`config.mk`:
```
export PLATFORM = ihp-sg13g2
export DESIGN_NAME = mem_port_arbiter_flat
export DESIGN_NICKNAME = d
export VERILOG_FILES = /design/src/rtl/mem_port_arbiter_pkg.sv /design/src/rtl/mem_port_arbiter_if.sv /design/src/rtl/mem_port_arbiter.sv /design/src/flat_wrapper.sv
export SDC_FILE = /design/constraint.sdc
export NUM_CORES = 1
export LEC_CHECK = 0
export BUFFER_PORTS_ARGS = -buffer_cell sg13g2_buf_2
export CAP_MARGIN = 20
export CORE_MARGIN = 20
export CORE_UTILIZATION = 45
export DETAILED_ROUTE_END_ITERATION = 6
export PLACE_DENSITY_LB_ADDON = 0.08
export SLEW_MARGIN = 20
export SYNTH_ARGS = -nofsm -noshare
export SYNTH_HDL_FRONTEND = slang
export SYNTH_SLANG_ARGS = --single-unit
```
`constraint.sdc`:
```
create_clock -name clk -period 2 [get_ports clk]
set_input_delay 0.2 -clock clk [delete_from_list [all_inputs] [get_ports clk]]
set_output_delay 0.2 -clock clk [all_outputs]
set_load 0.05 [all_outputs]
```
`src/rtl/mem_port_arbiter_pkg.sv`:
```
// Shared types for the unified-memory port arbiter: FSM states, access owner,
// and the saturating starvation-counter helper.
package klp32_pkg;

    typedef enum logic [1:0] {
        IDLE = 2'd0,
        BUSY = 2'd1,
        RESP = 2'd2
    } arb_state_t;

    typedef enum logic [1:0] {
        OWN_NONE = 2'd0,
        OWN_IF   = 2'd1,
        OWN_DM   = 2'd2
    } arb_owner_t;

    localparam logic [3:0] BE_WORD = 4'hF;

    function automatic logic [3:0] sat_inc4(input logic [3:0] cnt, input logic [3:0] lim);
        return (cnt >= lim) ? lim : cnt + 4'd1;
    endfunction

endpackage

```
`src/rtl/mem_port_arbiter_if.sv`:
```
// Bundle of fetch, data and memory-side signals around the arbiter.
// slave = arbiter view, master = requester/memory environment view.
interface mem_port_arbiter_if;

    logic        i_if_req;
    logic [31:0] i_if_addr;
    logic        o_if_gnt;
    logic        o_if_rvalid;
    logic [31:0] o_if_rdata;

    logic        i_dm_req;
    logic        i_dm_we;
    logic [31:0] i_dm_addr;
    logic [31:0] i_dm_wdata;
    logic [3:0]  i_dm_be;
    logic        o_dm_gnt;
    logic        o_dm_rvalid;
    logic [31:0] o_dm_rdata;

    logic        o_mem_req;
    logic        o_mem_we;
    logic [31:0] o_mem_addr;
    logic [31:0] o_mem_wdata;
    logic [3:0]  o_mem_be;
    logic        i_mem_ack;
    logic [31:0] i_mem_rdata;

    logic        o_mem_rdy;
    logic        o_bus_err;

    modport slave (
        input  i_if_req, i_if_addr,
        output o_if_gnt, o_if_rvalid, o_if_rdata,
        input  i_dm_req, i_dm_we, i_dm_addr, i_dm_wdata, i_dm_be,
        output o_dm_gnt, o_dm_rvalid, o_dm_rdata,
        output o_mem_req, o_mem_we, o_mem_addr, o_mem_wdata, o_mem_be,
        input  i_mem_ack, i_mem_rdata,
        output o_mem_rdy, o_bus_err
    );

    modport master (
        output i_if_req, i_if_addr,
        input  o_if_gnt, o_if_rvalid, o_if_rdata,
        output i_dm_req, i_dm_we, i_dm_addr, i_dm_wdata, i_dm_be,
        input  o_dm_gnt, o_dm_rvalid, o_dm_rdata,
        input  o_mem_req, o_mem_we, o_mem_addr, o_mem_wdata, o_mem_be,
        output i_mem_ack, i_mem_rdata,
        input  o_mem_rdy, o_bus_err
    );

endinterface

```
`src/rtl/mem_port_arbiter.sv`:
```
// Arbitrates fetch and data requesters onto one single-port memory, with
// fetch anti-starvation, access timeout and a pipeline stall signal.
module mem_port_arbiter
    import klp32_pkg::*;
#(
    parameter int unsigned STARVE_LIMIT   = 4,
    parameter int unsigned TIMEOUT_CYCLES = 64,
    parameter logic [31:0] BUS_ERR_DATA   = 32'h0000_0000
) (
    input  logic               clk,
    input  logic               reset_n,
    mem_port_arbiter_if.slave  bus
);

    localparam logic [3:0] STARVE_MAX = 4'(STARVE_LIMIT);
    localparam logic [7:0] TO_LAST    = 8'(TIMEOUT_CYCLES - 1);

    arb_state_t  r_state;
    arb_state_t  w_state_nxt;
    arb_owner_t  r_owner;
    logic [3:0]  r_starve_cnt;
    logic [7:0]  r_timeout_cnt;
    logic [31:0] r_addr;
    logic [31:0] r_wdata;
    logic        r_we;
    logic [3:0]  r_be;
    logic [31:0] r_if_rdata;
    logic [31:0] r_dm_rdata;
    logic        r_timed_out;

    logic        w_if_gnt;
    logic        w_dm_gnt;
    logic        w_timeout_hit;

    always_ff @(posedge clk or negedge reset_n) begin
        if (!reset_n) r_state <= IDLE;
        else          r_state <= w_state_nxt;
    end

    // Grants are gated by reset so no handshake can complete while the block is held in reset.
    always_comb begin
        w_state_nxt   = r_state;
        w_if_gnt      = 1'b0;
        w_dm_gnt      = 1'b0;
        w_timeout_hit = 1'b0;
        case (r_state)
            IDLE: begin
                if (reset_n) begin
                    if (bus.i_dm_req && (!bus.i_if_req || (r_starve_cnt < STARVE_MAX)))
                        w_dm_gnt = 1'b1;
                    else if (bus.i_if_req)
                        w_if_gnt = 1'b1;
                end
                if (w_if_gnt || w_dm_gnt) w_state_nxt = BUSY;
            end
            BUSY: begin
                w_timeout_hit = !bus.i_mem_ack && (r_timeout_cnt == TO_LAST);
                if (bus.i_mem_ack || w_timeout_hit) w_state_nxt = RESP;
            end
            RESP:    w_state_nxt = IDLE;
            default: w_state_nxt = IDLE;
        endcase
    end

    always_ff @(posedge clk or negedge reset_n) begin
        if (!reset_n) begin
            r_owner <= OWN_NONE;
            r_addr  <= '0;
            r_wdata <= '0;
            r_we    <= 1'b0;
            r_be    <= '0;
        end else if (w_dm_gnt) begin
            r_owner <= OWN_DM;
            r_addr  <= bus.i_dm_addr;
            r_wdata <= bus.i_dm_wdata;
            r_we    <= bus.i_dm_we;
            r_be    <= bus.i_dm_be;
        end else if (w_if_gnt) begin
            r_owner <= OWN_IF;
            r_addr  <= bus.i_if_addr;
            r_wdata <= '0;
            r_we    <= 1'b0;
            r_be    <= BE_WORD;
        end else if (r_state == RESP) begin
            r_owner <= OWN_NONE;
        end
    end

    always_ff @(posedge clk or negedge reset_n) begin
        if (!reset_n) begin
            r_starve_cnt  <= '0;
            r_timeout_cnt <= '0;
        end else begin
            if (w_if_gnt)
                r_starve_cnt <= '0;
            else if (w_dm_gnt && bus.i_if_req)
                r_starve_cnt <= sat_inc4(r_starve_cnt, STARVE_MAX);
            r_timeout_cnt <= (r_state == BUSY) ? r_timeout_cnt + 8'd1 : 8'd0;
        end
    end

    // Stores never overwrite load data; an aborted access returns the error pattern to its owner.
    always_ff @(posedge clk or negedge reset_n) begin
        if (!reset_n) begin
            r_if_rdata  <= '0;
            r_dm_rdata  <= '0;
            r_timed_out <= 1'b0;
        end else if (r_state == BUSY) begin
            if (bus.i_mem_ack) begin
                if (r_owner == OWN_IF)     r_if_rdata <= bus.i_mem_rdata;
                else if (!r_we)            r_dm_rdata <= bus.i_mem_rdata;
            end else if (w_timeout_hit) begin
                r_timed_out <= 1'b1;
                if (r_owner == OWN_IF)     r_if_rdata <= BUS_ERR_DATA;
                else                       r_dm_rdata <= BUS_ERR_DATA;
            end
        end else if (r_state == RESP) begin
            r_timed_out <= 1'b0;
        end
    end

    assign bus.o_if_gnt    = w_if_gnt;
    assign bus.o_dm_gnt    = w_dm_gnt;
    assign bus.o_if_rvalid = (r_state == RESP) && (r_owner == OWN_IF);
    assign bus.o_dm_rvalid = (r_state == RESP) && (r_owner == OWN_DM);
    assign bus.o_if_rdata  = r_if_rdata;
    assign bus.o_dm_rdata  = r_dm_rdata;
    assign bus.o_bus_err   = (r_state == RESP) && r_timed_out;

    assign bus.o_mem_req   = (r_state == BUSY);
    assign bus.o_mem_we    = r_we;
    assign bus.o_mem_addr  = r_addr;
    assign bus.o_mem_wdata = r_wdata;
    assign bus.o_mem_be    = r_be;

    // The DM response cycle itself does not stall, so the pipeline advances alongside o_dm_rvalid.
    assign bus.o_mem_rdy   = !reset_n ||
                             !((bus.i_dm_req && !w_dm_gnt) ||
                               ((r_owner == OWN_DM) && (r_state == BUSY)));

endmodule

```
`src/flat_wrapper.sv`:
```
// flat-port wrapper written by rule: the top's interface ports become plain ports
module mem_port_arbiter_flat import klp32_pkg::*;
#(
    parameter int unsigned STARVE_LIMIT   = 4,
    parameter int unsigned TIMEOUT_CYCLES = 64,
    parameter logic [31:0] BUS_ERR_DATA   = 32'h0000_0000
)
  (clk, reset_n, bus_i_if_req, bus_i_if_addr, bus_o_if_gnt, bus_o_if_rvalid, bus_o_if_rdata, bus_i_dm_req, bus_i_dm_we, bus_i_dm_addr, bus_i_dm_wdata, bus_i_dm_be, bus_o_dm_gnt, bus_o_dm_rvalid, bus_o_dm_rdata, bus_o_mem_req, bus_o_mem_we, bus_o_mem_addr, bus_o_mem_wdata, bus_o_mem_be, bus_i_mem_ack, bus_i_mem_rdata, bus_o_mem_rdy, bus_o_bus_err);
  mem_port_arbiter_if bus_i ();
  input  logic clk;
  input  logic reset_n;
  input wire logic [$bits(bus_i.i_if_req)-1:0] bus_i_if_req;
  input wire logic [$bits(bus_i.i_if_addr)-1:0] bus_i_if_addr;
  output wire logic [$bits(bus_i.o_if_gnt)-1:0] bus_o_if_gnt;
  output wire logic [$bits(bus_i.o_if_rvalid)-1:0] bus_o_if_rvalid;
  output wire logic [$bits(bus_i.o_if_rdata)-1:0] bus_o_if_rdata;
  input wire logic [$bits(bus_i.i_dm_req)-1:0] bus_i_dm_req;
  input wire logic [$bits(bus_i.i_dm_we)-1:0] bus_i_dm_we;
  input wire logic [$bits(bus_i.i_dm_addr)-1:0] bus_i_dm_addr;
  input wire logic [$bits(bus_i.i_dm_wdata)-1:0] bus_i_dm_wdata;
  input wire logic [$bits(bus_i.i_dm_be)-1:0] bus_i_dm_be;
  output wire logic [$bits(bus_i.o_dm_gnt)-1:0] bus_o_dm_gnt;
  output wire logic [$bits(bus_i.o_dm_rvalid)-1:0] bus_o_dm_rvalid;
  output wire logic [$bits(bus_i.o_dm_rdata)-1:0] bus_o_dm_rdata;
  output wire logic [$bits(bus_i.o_mem_req)-1:0] bus_o_mem_req;
  output wire logic [$bits(bus_i.o_mem_we)-1:0] bus_o_mem_we;
  output wire logic [$bits(bus_i.o_mem_addr)-1:0] bus_o_mem_addr;
  output wire logic [$bits(bus_i.o_mem_wdata)-1:0] bus_o_mem_wdata;
  output wire logic [$bits(bus_i.o_mem_be)-1:0] bus_o_mem_be;
  input wire logic [$bits(bus_i.i_mem_ack)-1:0] bus_i_mem_ack;
  input wire logic [$bits(bus_i.i_mem_rdata)-1:0] bus_i_mem_rdata;
  output wire logic [$bits(bus_i.o_mem_rdy)-1:0] bus_o_mem_rdy;
  output wire logic [$bits(bus_i.o_bus_err)-1:0] bus_o_bus_err;
  assign bus_i.i_if_req = bus_i_if_req;
  assign bus_i.i_if_addr = bus_i_if_addr;
  assign bus_o_if_gnt = bus_i.o_if_gnt;
  assign bus_o_if_rvalid = bus_i.o_if_rvalid;
  assign bus_o_if_rdata = bus_i.o_if_rdata;
  assign bus_i.i_dm_req = bus_i_dm_req;
  assign bus_i.i_dm_we = bus_i_dm_we;
  assign bus_i.i_dm_addr = bus_i_dm_addr;
  assign bus_i.i_dm_wdata = bus_i_dm_wdata;
  assign bus_i.i_dm_be = bus_i_dm_be;
  assign bus_o_dm_gnt = bus_i.o_dm_gnt;
  assign bus_o_dm_rvalid = bus_i.o_dm_rvalid;
  assign bus_o_dm_rdata = bus_i.o_dm_rdata;
  assign bus_o_mem_req = bus_i.o_mem_req;
  assign bus_o_mem_we = bus_i.o_mem_we;
  assign bus_o_mem_addr = bus_i.o_mem_addr;
  assign bus_o_mem_wdata = bus_i.o_mem_wdata;
  assign bus_o_mem_be = bus_i.o_mem_be;
  assign bus_i.i_mem_ack = bus_i_mem_ack;
  assign bus_i.i_mem_rdata = bus_i_mem_rdata;
  assign bus_o_mem_rdy = bus_i.o_mem_rdy;
  assign bus_o_bus_err = bus_i.o_bus_err;
  mem_port_arbiter #(.STARVE_LIMIT(STARVE_LIMIT), .TIMEOUT_CYCLES(TIMEOUT_CYCLES), .BUS_ERR_DATA(BUS_ERR_DATA)) u_core (.clk(clk), .reset_n(reset_n), .bus(bus_i));
endmodule
```
==> results of run 1 <==
==> per-stage QoR <==
stage               cells  power [mW]  worst slack [ns]  hold WS, ns
global placement      950        9.87             0.608        0.274
detailed placement    950        9.93             0.516        0.276
floorplan             628        8.52             0.783        0.262
global route         1049        13.8             0.178      0.00361
finish               1049        13.3             0.342       0.0146
CTS                  1048        13.4             0.294     0.000978
==> registers in the layout (all words and copies together) (netlist names) <==
register and cells:
u_core.bus.o_dm_rdata 32, u_core.bus.o_if_rdata 32, u_core.bus.o_mem_addr 32, u_core.bus.o_mem_wdata 32, u_core.r_timeout_cnt 8, u_core.bus.o_mem_be 4
u_core.r_starve_cnt 3, u_core.r_owner 2, u_core.r_state 2, u_core.bus.o_mem_we 1, u_core.r_timed_out 1
==> where the power goes <==
group,switching (mW),internal (mW),total [mW]
clock network,1.02,2.38,3.40
logic,2.77,1.10,3.88
registers,0.449,5.61,6.06
total,4.24,9.10,13.3
==> worst paths after layout <==
kind / startpoint / endpoint / slack [ns] / cells past startpoint
max: u_core.r_state[0] / bus_o_if_gnt / 0.34 / 5
min: bus_i_dm_be[3] / u_core.bus.o_mem_be[3] / 0.01 / 3
max in group asynchronous: reset_n / u_core.bus.o_mem_addr[22] / 1.03 / 5
min reg2reg: u_core.bus.o_mem_be[2] / u_core.bus.o_mem_be[2] / 0.29 / 2
min in group asynchronous: reset_n / u_core.r_owner[0] / 0.26 / 2
max reg2reg: u_core.r_state[1] / u_core.bus.o_if_rdata[9] / 0.51 / 7
==> synthesized netlist by cell type (all sizes together) <==
| cell | number | share of area, % |
|---|---|---|
| dfrbpq | 149 | 64 |
| inv | 113 | 5.4 |
| nand2 | 104 | 6.8 |
| o21ai | 101 | 8.1 |
| a22oi | 69 | 6.6 |
| buf | 38 | 3.8 |
| nor2 | 12 | 0.77 |
| nand3 | 6 | 0.48 |
| nand2b | 5 | 0.40 |
| nor3 | 5 | 0.46 |
| xor2 | 5 | 0.64 |
| nand4 | 3 | 0.29 |
| a21o | 2 | 0.22 |
| a21oi | 2 | 0.21 |
| and2 | 2 | 0.16 |
| and4 | 2 | 0.26 |
| nor2b | 2 | 0.19 |
| nor4 | 2 | 0.38 |
| xnor2 | 2 | 0.26 |
| dlygate4sd1 | 1 | 0.13 |
| mux2 | 1 | 0.16 |
| or2 | 1 | 0.080 |
| or4 | 1 | 0.13 |
==> timing repair <==
item	4_1_cts	5_1_grt
setup buffers	0	0
hold endpoints to repair	54	1
hold buffers	38	1
==> kinds of logic (layout without fill, tap and decap cells) <==
group           Yosys count  count (layout)  share of synthesized area (%)
mux                       1               1                          0.160
buf+inv                 152             573                           9.35
flops                   149             149                           64.2
xor+xnor                  7               7                          0.893
simple gates            145             145                           10.4
compound gates          174             174                           15.1
==> per-layer routing <==
| metal | GRT usage (%) | vias up | share of wire [%] |
|---|---|---|---|
| Metal5 | 0 | - | 0 |
| Metal4 | 0.0566 | 0 | 1.5 |
| Metal3 | 16.9 | 91 | 48 |
| Metal2 | 24.0 | 2714 | 51 |
| Metal1 | - | 3012 | - |
==> tightest hold or removal path, delay by kind of cell <==
kind	cells	cell delay (ns)
compound gates	1	0.05
buf+inv	2	0.09
==> final cells by class <==
| class | instances | area (µm²) | area share, % |
|---|---|---|---|
| Inverter | 113 | 617 | 3.79 |
| Clock buffer | 49 | 1500 | 9.25 |
| Sequential cell | 149 | 7300 | 44.9 |
| Clock inverter | 11 | 59.9 | 0.368 |
| Multi-Input combinational cell | 327 | 3010 | 18.5 |
| Timing Repair Buffer | 400 | 3770 | 23.2 |
==> impl_metrics.py, run 1 <==
metrics = {
    "synth": {
        "postSynthRegisterBits": 149,
        "ys.warnings.count": 1,
        "synth.lib_cells_used.distinct": 31,
        "synthesis.area_um2": 11400,
        "synth_cells": 628,
        "postSynthNetCount": 766,
        "postSynthAreaPerCell_um2": 18.1,
        "synth.yosys.seq_area_share_pct": 64.2,
    },
    "sta": {
        "fin_crit_ns": 1.66,
        "highest_attainable_clock_frequency_mhz": 603,
        "fin_worst_skew_ns": 0.00657,
        "timing.slew.headroom_pct": 83.6,
        "fin_crit_sh_pct": 82.9,
        "finalMaxSlewViolations": 0,
        "drv_fanout": 1,
        "setup_total_negative_slack_ns": 0,
        "report.final.setup_viol": 0,
        "grt_setup_unrepaired": "false",
        "worst_slew_pin_slew_ns": 0.411,
        "final_hold_viol_count": 0,
    },
    "worst_setup_path": {
        "cp_top_family": "simple AND/OR/NAND/NOR gates",
        "critical_path_peak_fanout": 8,
        "cpPeakStageDelay_ns": 0.30,
        "timing.critical_path.required_ns": 1.80,
        "worst_ep_arrival_time_ns": 1.46,
        "cp.buffers_inverters": 2,
        "crit_slowest_cell": "sg13g2_nand2b_1",
        "start_kind": "flop",
        "crit_path_cell_trace": "nor2_1 > nand3_1 > nand2b_1 > inv_1 > buf_2",
        "path_class": "flop to primary output",
        "worst_setup_path_end_kind": "primary output",
    },
    "die": {
        "start_util_pct": 46.3,
        "die_height_um": 199,
        "floorplan.die_area_um2": 39600,
        "io-pin-count": 278,
        "die_x_um": 199,
        "nWellTaps": 0,
        "placeableCoreArea_um2": 24500,
        "placementRows": 41,
    },
    "routing": {
        "drt-initial-drc-count": 279,
        "postRouteAntennaNets": 0,
        "detail_route.vias_per_cell": 5.55,
        "route.detailed.wl_per_inst_um": 28.8,
        "metal4_length_um": 456,
        "routed-wl-metal3_mm": 14.5,
        "detailedRoute.firstPassIterationCount": 4,
        "vias": 5817,
        "post_route_metal2_wirelength_mm": 15.3,
        "totalWireLength_mm": 30.2,
        "drc": 0,
    },
    "cells_and_area": {
        "insertedDiodeCount": 0,
        "area_growth_syn_to_layout_pct": 43.0,
        "final_common_cell": "sg13g2_buf_2",
        "post_route_cells_drive_above_1_share_pct": 32.6,
        "fillers": 1193,
        "finish.net_count": 1178,
        "final_area_um2": 16300,
        "final_core_utilization_pct": 66.3,
        "top_library_cells_by_usage_in_the_layout_fill_and_taps_aside": "sg13g2_buf_2, sg13g2_dfrbpq_1, sg13g2_inv_1",
    },
    "place": {
        "dp.final_hpwl_mm": 24.1,
        "io_buffer_count": 277,
        "place.gp.congestion": 0.639,
        "detailed_place.area_um2": 14100,
    },
    "clocking": {
        "clock_tree_from_tritoncts": "built",
        "deepest_clock_path_buffer_count": 3,
        "cts_htree_levels": 5,
        "cts_num_sinks": 149,
        "clk_pin_slew_ns": 0.02,
        "tritoncts.num_buffers": 49,
        "clk_root_buffer_cell": "sg13g2_buf_8",
        "post_cts_resize_count": 0,
        "clock_network_latency_to_the_later_pin_of_the_worst_skew_pair_ns": 0.37,
    },
    "grt": {
        "grt.total_usage_pct": 10.0,
        "largest_net_degree_at_the_start_of_global_routing": 17,
        "grt_first_pass_wirelength_mm": 44.7,
        "grt_overflow_total": 0,
        "grt_pass1_vias": 6274,
        "grt_antenna_before_repair": 0,
    },
    "run": {
        "timing.max_cap.violations": 0,
    },
    "min_path": {
        "min_path_type": "input pin to flop",
    },
    "outcome": {
        "status": "complete, but fails checks",
        "failing_checks": "max-fanout violations",
    },
    "power_and_ir_drop": {
        "ir_drop_mv": 6.72,
        "power.static_leakage_nw": 645,
        "power.density_cell_area_nw_per_um2": 820,
    },
}
No activity file was read; power rests on OpenSTA's default activity.
==> run 2, diff against run 1 <==
- clock period: 2 -> 1.54 ns (I/O delays scaled with it)
==> run 2 against run 1 <==
Compared with the run above:
- the flow still finishes with violations (max-fanout violations)
- combinational power up 37%
- worst hold slack better by 0.0039 ns
- critical endpoint is now u_core.bus.o_mem_addr[3]
- global-route usage up 1.2 points
- core utilization up 6.3 points
- via count up 11%
- critical path depth up 2
- wire length up 12%
- setup slack worse by 0.26 ns
- sequential share of layout area down 3.9 points
- sequential power up 30%
- clock skew up 0.0027 ns
==> impl_metrics.py, run 2 (synthesis results as in run 1) <==
metrics = {
    "place": {
        "detailed_place.area_um2": 14100,
        "place.gp.congestion": 0.647,
        "io_buffer_count": 277,
        "dpl.cell_count": 953,
        "dp.final_hpwl_mm": 23.5,
    },
    "sta": {
        "highest_attainable_clock_frequency_mhz": 687,
        "drv_fanout": 1,
        "report.final.setup_viol": 0,
        "fin_crit_ns": 1.46,
        "timing.slew.headroom_pct": 84.0,
        "fin_crit_sh_pct": 94.5,
        "final_hold_viol_count": 0,
        "setup_total_negative_slack_ns": 0,
        "worst_slew_pin_slew_ns": 0.402,
        "fin_worst_skew_ns": 0.00924,
        "finalMaxSlewViolations": 0,
        "grt_setup_unrepaired": "false",
    },
    "worst_setup_path": {
        "worst_ep_arrival_time_ns": 1.70,
        "timing.reg2reg.setup_slack_ns": 0.08,
        "cpPeakStageDelay_ns": 0.39,
        "cp_top_family": "buffers and inverters",
        "start_kind": "flop",
        "critical_path_peak_fanout": 8,
        "worst_setup_path_end_kind": "flop",
        "crit_path_cell_trace": "nor2_2 > and4_2 > buf_4 > buf_2 > a22oi_1 > o21ai_1 > dlygate4sd3_1",
        "path_class": "flop to flop",
        "critical_path_depth": 7,
        "crit_slowest_cell": "sg13g2_dlygate4sd3_1",
        "timing.critical_path.required_ns": 1.79,
        "rr_worst_depth": 7,
        "cp.buffers_inverters": 3,
    },
    "cells_and_area": {
        "layoutNonFillerInstCount": 1146,
        "final-seq-area_um2": 7300,
        "top_library_cells_by_usage_in_the_layout_fill_and_taps_aside": "sg13g2_buf_2, sg13g2_dfrbpq_1, sg13g2_dlygate4sd3_1",
        "fillers": 1008,
        "post_route_cells_drive_above_1_share_pct": 31.1,
        "final_common_cell": "sg13g2_buf_2",
        "insertedDiodeCount": 0,
        "area_growth_syn_to_layout_pct": 56.6,
        "finish.net_count": 1275,
        "final_area_um2": 17800,
        "area_taken_by_multi_input_logic_gates_um2": 3020,
    },
    "grt": {
        "grt_overflow_total": 0,
        "largest_net_degree_at_the_start_of_global_routing": 17,
        "grt_first_pass_wirelength_mm": 49.6,
        "grt_pass1_vias": 6672,
        "grt.total_usage_pct": 11.2,
        "grt_antenna_before_repair": 0,
    },
    "run": {
        "timing.max_cap.violations": 0,
    },
    "routing": {
        "postRouteAntennaNets": 0,
        "vias": 6466,
        "totalWireLength_mm": 33.8,
        "route.detailed.wl_per_inst_um": 29.5,
        "drc": 0,
        "detail_route.vias_per_cell": 5.64,
        "detailedRoute.firstPassIterationCount": 4,
        "drt-initial-drc-count": 309,
    },
    "die": {
        "die_x_um": 199,
        "nWellTaps": 0,
        "placementRows": 41,
        "placeableCoreArea_um2": 24500,
        "floorplan.die_area_um2": 39600,
        "io-pin-count": 278,
        "start_util_pct": 46.3,
        "die_height_um": 199,
    },
    "power_and_ir_drop": {
        "power.static_leakage_nw": 602,
        "post-layout-total-power_mw": 17.7,
        "ir_drop_mv": 11.5,
        "power.density_cell_area_nw_per_um2": 992,
    },
    "clocking": {
        "clock_network_latency_to_the_later_pin_of_the_worst_skew_pair_ns": 0.37,
        "clk_root_buffer_cell": "sg13g2_buf_8",
        "cts_num_sinks": 149,
        "cts_htree_levels": 5,
        "clk_pin_slew_ns": 0.03,
        "deepest_clock_path_buffer_count": 3,
        "tritoncts.num_buffers": 49,
        "clock_tree_from_tritoncts": "built",
    },
    "outcome": {
        "failing_checks": "max-fanout violations",
        "status": "complete, but fails checks",
    },
    "min_path": {
        "min_path_type": "input pin to flop",
        "min_delay_path_depth": 3,
    },
}
-- run 2: changes by cell type in the layout (fill, tap and decap cells not counted) --
cell                  delta
sg13g2_nand2b_1          -1
sg13g2_nor2_2            +1
sg13g2_nand2b_2          +1
sg13g2_and4_2            +1
sg13g2_buf_1             -2
sg13g2_and4_1            -1
sg13g2_buf_4             +3
sg13g2_nor2_1            -1
sg13g2_buf_2             +8
sg13g2_dlygate4sd3_1    +88
-- run 2: final timing paths --
path	from	end
max	u_core.r_state[0]	u_core.bus.o_mem_addr[3]
min in group asynchronous	reset_n	u_core.r_starve_cnt[2]
max in group asynchronous	reset_n	u_core.bus.o_if_rdata[16]
min reg2reg	u_core.r_starve_cnt[1]	u_core.r_starve_cnt[1]
max reg2reg	u_core.r_state[0]	u_core.bus.o_mem_addr[3]
min	bus_i_dm_addr[0]	u_core.bus.o_mem_addr[0]
-- run 2: layout make-up --
type / instances / area share [%]
clock buffer: 49 / 8.44
clock inverter: 11 / 0.336
inverter: 113 / 3.46
multi-input combinational: 327 / 17.0
sequential: 149 / 41.0
timing repair buffer: 497 / 29.8
-- run 2: metal layers --
layer   vias up  wire (µm)  share of wire (%)  global-route usage (%)
Metal3      230      15000                 44                    17.3
Metal2     3027      17500                 52                    28.4
Metal4        0       1280                3.8                   0.385
Metal5        -          0                  0                       0
Metal1     3209          -                  -                       -
-- run 2: report_power, final --
part           total, mW  internal (mW)  switching (mW)
clock network       4.43           3.10            1.34
registers           7.90           7.29           0.612
logic               5.33           1.62            3.71
-- run 2: per-stage QoR --
stage	util, %	setup slack [ns]	hold slack, ns
3_5_place_dp	57.4	0.157	0.283
3_3_place_gp	57.4	0.193	0.274
2_1_floorplan	-	0.369	0.243
6_report	72.6	0.0847	0.0186
4_1_cts	72.3	0.0109	0.000580
5_1_grt	72.6	0.000474	0.00204
-- run 2: timing repair --
item	in CTS	in global routing
endpoints found under the setup margin	2	7
setup buffers	0	6
hold endpoints to repair	133	0
hold buffers	127	0
pin swaps	0	2
gates resized for setup	2	8
-- run 2: tightest hold or removal path, cell delays in order --
cell and delay, ns:
sg13g2_buf_2 0.05, sg13g2_a22oi_1 0.07, sg13g2_o21ai_1 0.05
==> run 3, diff against run 2 <==
- ABC_AREA: unset -> 1
- ABC_CLOCK_PERIOD_IN_PS: unset -> 1540
==> run 3 against run 2 <==
Compared with the run above:
- the flow still finishes with violations (max-fanout violations)
- core utilization shrank 3.5 points
- clock power is essentially flat
- critical path depth grew 1
- cell count grew 8.7%
- highest routed layer unchanged
- global-route usage shrank 0.77 points
- total power grew 4.7%
- largest power group unchanged
- via count grew 4.2%
- flip-flop and latch count is the same
- final area grew 4.4%
- wire length shrank 1.2%
==> impl_metrics.py, run 3 <==
metrics = {
    "routing": {
        "totalWireLength_mm": 33.4,
        "detailedRoute.firstPassIterationCount": 7,
        "vias": 6739,
        "postRouteAntennaNets": 0,
        "detail_route.vias_per_cell": 5.41,
        "drt-initial-drc-count": 411,
        "drc": 0,
        "route.detailed.wl_per_inst_um": 26.8,
    },
    "sta": {
        "timing.slew.headroom_pct": 90.2,
        "finalMaxSlewViolations": 0,
        "highest_attainable_clock_frequency_mhz": 680,
        "drv_fanout": 1,
        "fin_crit_ns": 1.47,
        "final.setup.worst_slack_ns": 0.0702,
        "report.final.setup_viol": 0,
        "fin_worst_skew_ns": 0.00510,
        "grt_setup_unrepaired": "true",
        "fin_crit_sh_pct": 95.4,
        "worst_slew_pin_slew_ns": 0.245,
        "final_hold_viol_count": 0,
        "setup_total_negative_slack_ns": 0,
    },
    "place": {
        "dp.final_hpwl_mm": 24.6,
        "detailedPlace.worstSlack_ns": 0.184,
        "place.gp.congestion": 0.638,
        "io_buffer_count": 277,
        "detailed_place.area_um2": 15100,
        "dpl.cell_count": 1068,
    },
    "cells_and_area": {
        "area_taken_by_multi_input_logic_gates_um2": 3800,
        "fillers": 1235,
        "final_area_um2": 18600,
        "area_growth_syn_to_layout_pct": 49.6,
        "insertedDiodeCount": 0,
        "finish.net_count": 1375,
        "layoutNonFillerInstCount": 1246,
        "final-seq-area_um2": 7300,
        "post_route_cells_drive_above_1_share_pct": 33.4,
        "final_common_cell": "sg13g2_buf_2",
        "top_library_cells_by_usage_in_the_layout_fill_and_taps_aside": "sg13g2_buf_2, sg13g2_dfrbpq_1, sg13g2_nand2_1",
    },
    "power_and_ir_drop": {
        "pwr-share-comb_pct": 32.5,
        "ir_drop_mv": 11.7,
        "power.density_cell_area_nw_per_um2": 995,
        "netSwitchingFraction_pct": 33.2,
        "power.switching_mw": 6.14,
        "power.static_leakage_nw": 687,
        "seq_power_share_pct": 43.6,
        "post-layout-total-power_mw": 18.5,
        "clock_power_share_pct": 23.8,
        "cellInternalPower_mw": 12.4,
    },
    "grt": {
        "grt.total_usage_pct": 10.4,
        "largest_net_degree_at_the_start_of_global_routing": 17,
        "grt_overflow_total": 0,
        "grt_util_metal4_pct": 0.148,
        "grt_use_metal3_pct": 16.9,
        "metal2_usage_pct": 25.6,
        "grt_pass1_vias": 7095,
        "grt_antenna_before_repair": 0,
        "grt_first_pass_wirelength_mm": 49.8,
        "grt_busiest_layer": "Metal2",
    },
    "synth": {
        "postSynthAreaPerCell_um2": 16.8,
        "synth_largest_area_cell": "sg13g2_dfrbpq_1",
        "synth_cells": 741,
        "synth.cells.most_frequent": "sg13g2_dfrbpq_1, sg13g2_nand2_1, sg13g2_inv_1",
        "synth.area.top_cells": "sg13g2_dfrbpq_1, sg13g2_nand2_1, sg13g2_nand4_1",
        "synth-main-ff-cell": "sg13g2_dfrbpq_1",
        "synth.yosys.seq_area_share_pct": 58.7,
        "postSynthNetCount": 879,
        "postSynthRegisterBits": 149,
        "fraction_of_synthesized_cell_area_taken_by_the_top_area_cell_type_pct": 58.7,
        "synthesis.area_um2": 12400,
        "synth.lib_cells_used.distinct": 19,
        "post-synth-top-count-cell": "sg13g2_dfrbpq_1",
        "ys.warnings.count": 1,
    },
    "die": {
        "die_x_um": 206,
        "floorplan.die_area_um2": 42500,
        "placementRows": 43,
        "io-pin-count": 278,
        "die_height_um": 206,
        "start_util_pct": 46.2,
        "placeableCoreArea_um2": 26900,
        "nWellTaps": 0,
    },
    "outcome": {
        "status": "complete, but fails checks",
        "failing_checks": "max-fanout violations",
    },
    "worst_setup_path": {
        "cpPeakStageDelay_ns": 0.42,
        "start_kind": "flop",
        "worst_setup_path_end_kind": "flop",
        "path_class": "flop to flop",
        "crit_path_cell_trace": "nor2_2 > nand3_1 > nor2_2 > buf_4 > buf_2 > a22oi_1 > dlygate4sd3_1 > o21ai_1",
        "worst_ep_arrival_time_ns": 1.70,
        "crit_top_cell": "sg13g2_nor2_2",
        "critical_path_peak_fanout": 8,
        "rr_worst_depth": 8,
        "timing.critical_path.required_ns": 1.77,
        "crit_slowest_cell": "sg13g2_dlygate4sd3_1",
    },
    "run": {
        "timing.max_cap.violations": 0,
    },
    "clocking": {
        "cts_htree_levels": 5,
        "clock_network_latency_to_the_later_pin_of_the_worst_skew_pair_ns": 0.37,
        "clk_root_buffer_cell": "sg13g2_buf_8",
        "tritoncts.num_buffers": 49,
        "cts_num_sinks": 149,
        "deepest_clock_path_buffer_count": 3,
        "clk_pin_slew_ns": 0.02,
        "clock_tree_from_tritoncts": "built",
    },
    "min_path": {
        "min_path_type": "input pin to flop",
        "min_delay_path_depth": 3,
    },
}
==> run 3: power groups by stage <==
stage	Clock, mW	Combinational, mW	Sequential, mW
6_report	4.41	6.02	8.08
2_1_floorplan	0	1.51	10.4
5_1_grt	4.64	6.40	8.21
3_5_place_dp	0	5.77	8.09
3_3_place_gp	0	5.71	8.09
4_1_cts	4.47	5.99	8.08
==> run 3: cell type report <==
| class | instances | share of cell area, % |
|---|---|---|
| Clock buffer | 49 | 8.09 |
| Inverter | 124 | 3.63 |
| Timing Repair Buffer | 498 | 28.3 |
| Sequential cell | 149 | 39.2 |
| Multi-Input combinational cell | 415 | 20.4 |
| Clock inverter | 11 | 0.322 |
==> run 3: worst paths after layout <==
check                                             start                         to  slack [ns]
worst min-delay path                bus_i_mem_rdata[14]  u_core.bus.o_if_rdata[14]       0.005
worst max register to register        u_core.r_state[1]   u_core.bus.o_mem_addr[6]        0.07
worst min register to register  u_core.r_timeout_cnt[0]    u_core.r_timeout_cnt[0]        0.28
max in group asynchronous                       reset_n  u_core.bus.o_mem_addr[16]        0.63
min in group asynchronous                       reset_n     u_core.r_starve_cnt[2]        0.05
worst max-delay path                  u_core.r_state[1]   u_core.bus.o_mem_addr[6]        0.07
==> run 3: per-layer routing <==
layer,routed length [µm],vias up
Metal5,0,-
Metal4,1070,0
Metal3,15300,186
Metal2,17000,3024
Metal1,-,3529
==> run 3: logic make-up (layout without fill, tap and decap cells) <==
| kind of cell | count (synthesis) | after routing | share of synthesized area, % |
|---|---|---|---|
| buf+inv | 177 | 682 | 10.8 |
| flops | 149 | 149 | 58.7 |
| compound gates | 110 | 110 | 8.54 |
| simple gates | 305 | 305 | 21.9 |
==> run 3: what timing repair did <==
item                                    CTS  global route
hold buffers                            118             0
setup buffers                             0             0
resized for setup                         5            13
endpoints found under the setup margin    3            24
endpoints found under the hold margin    95             0
gates cloned                              0             0
pin swaps                                 0             0
==> run 3: worst max-delay path: cells and delay by family (launching register included) <==
kind,cells,cell delay [ns]
AND/OR/NAND/NOR,3,0.30
flip-flops,1,0.20
AO/OA/AOI/OAI,2,0.14
buffers and inverters,3,0.69
==> run 3: per-stage QoR <==
step                hold slack (ns)  utilization (%)
finish                      0.00505             69.1
global route               0.000243             69.1
CTS                         0.00186             69.0
detailed placement            0.276             55.9
global placement              0.271             55.9
floorplan                     0.251                -
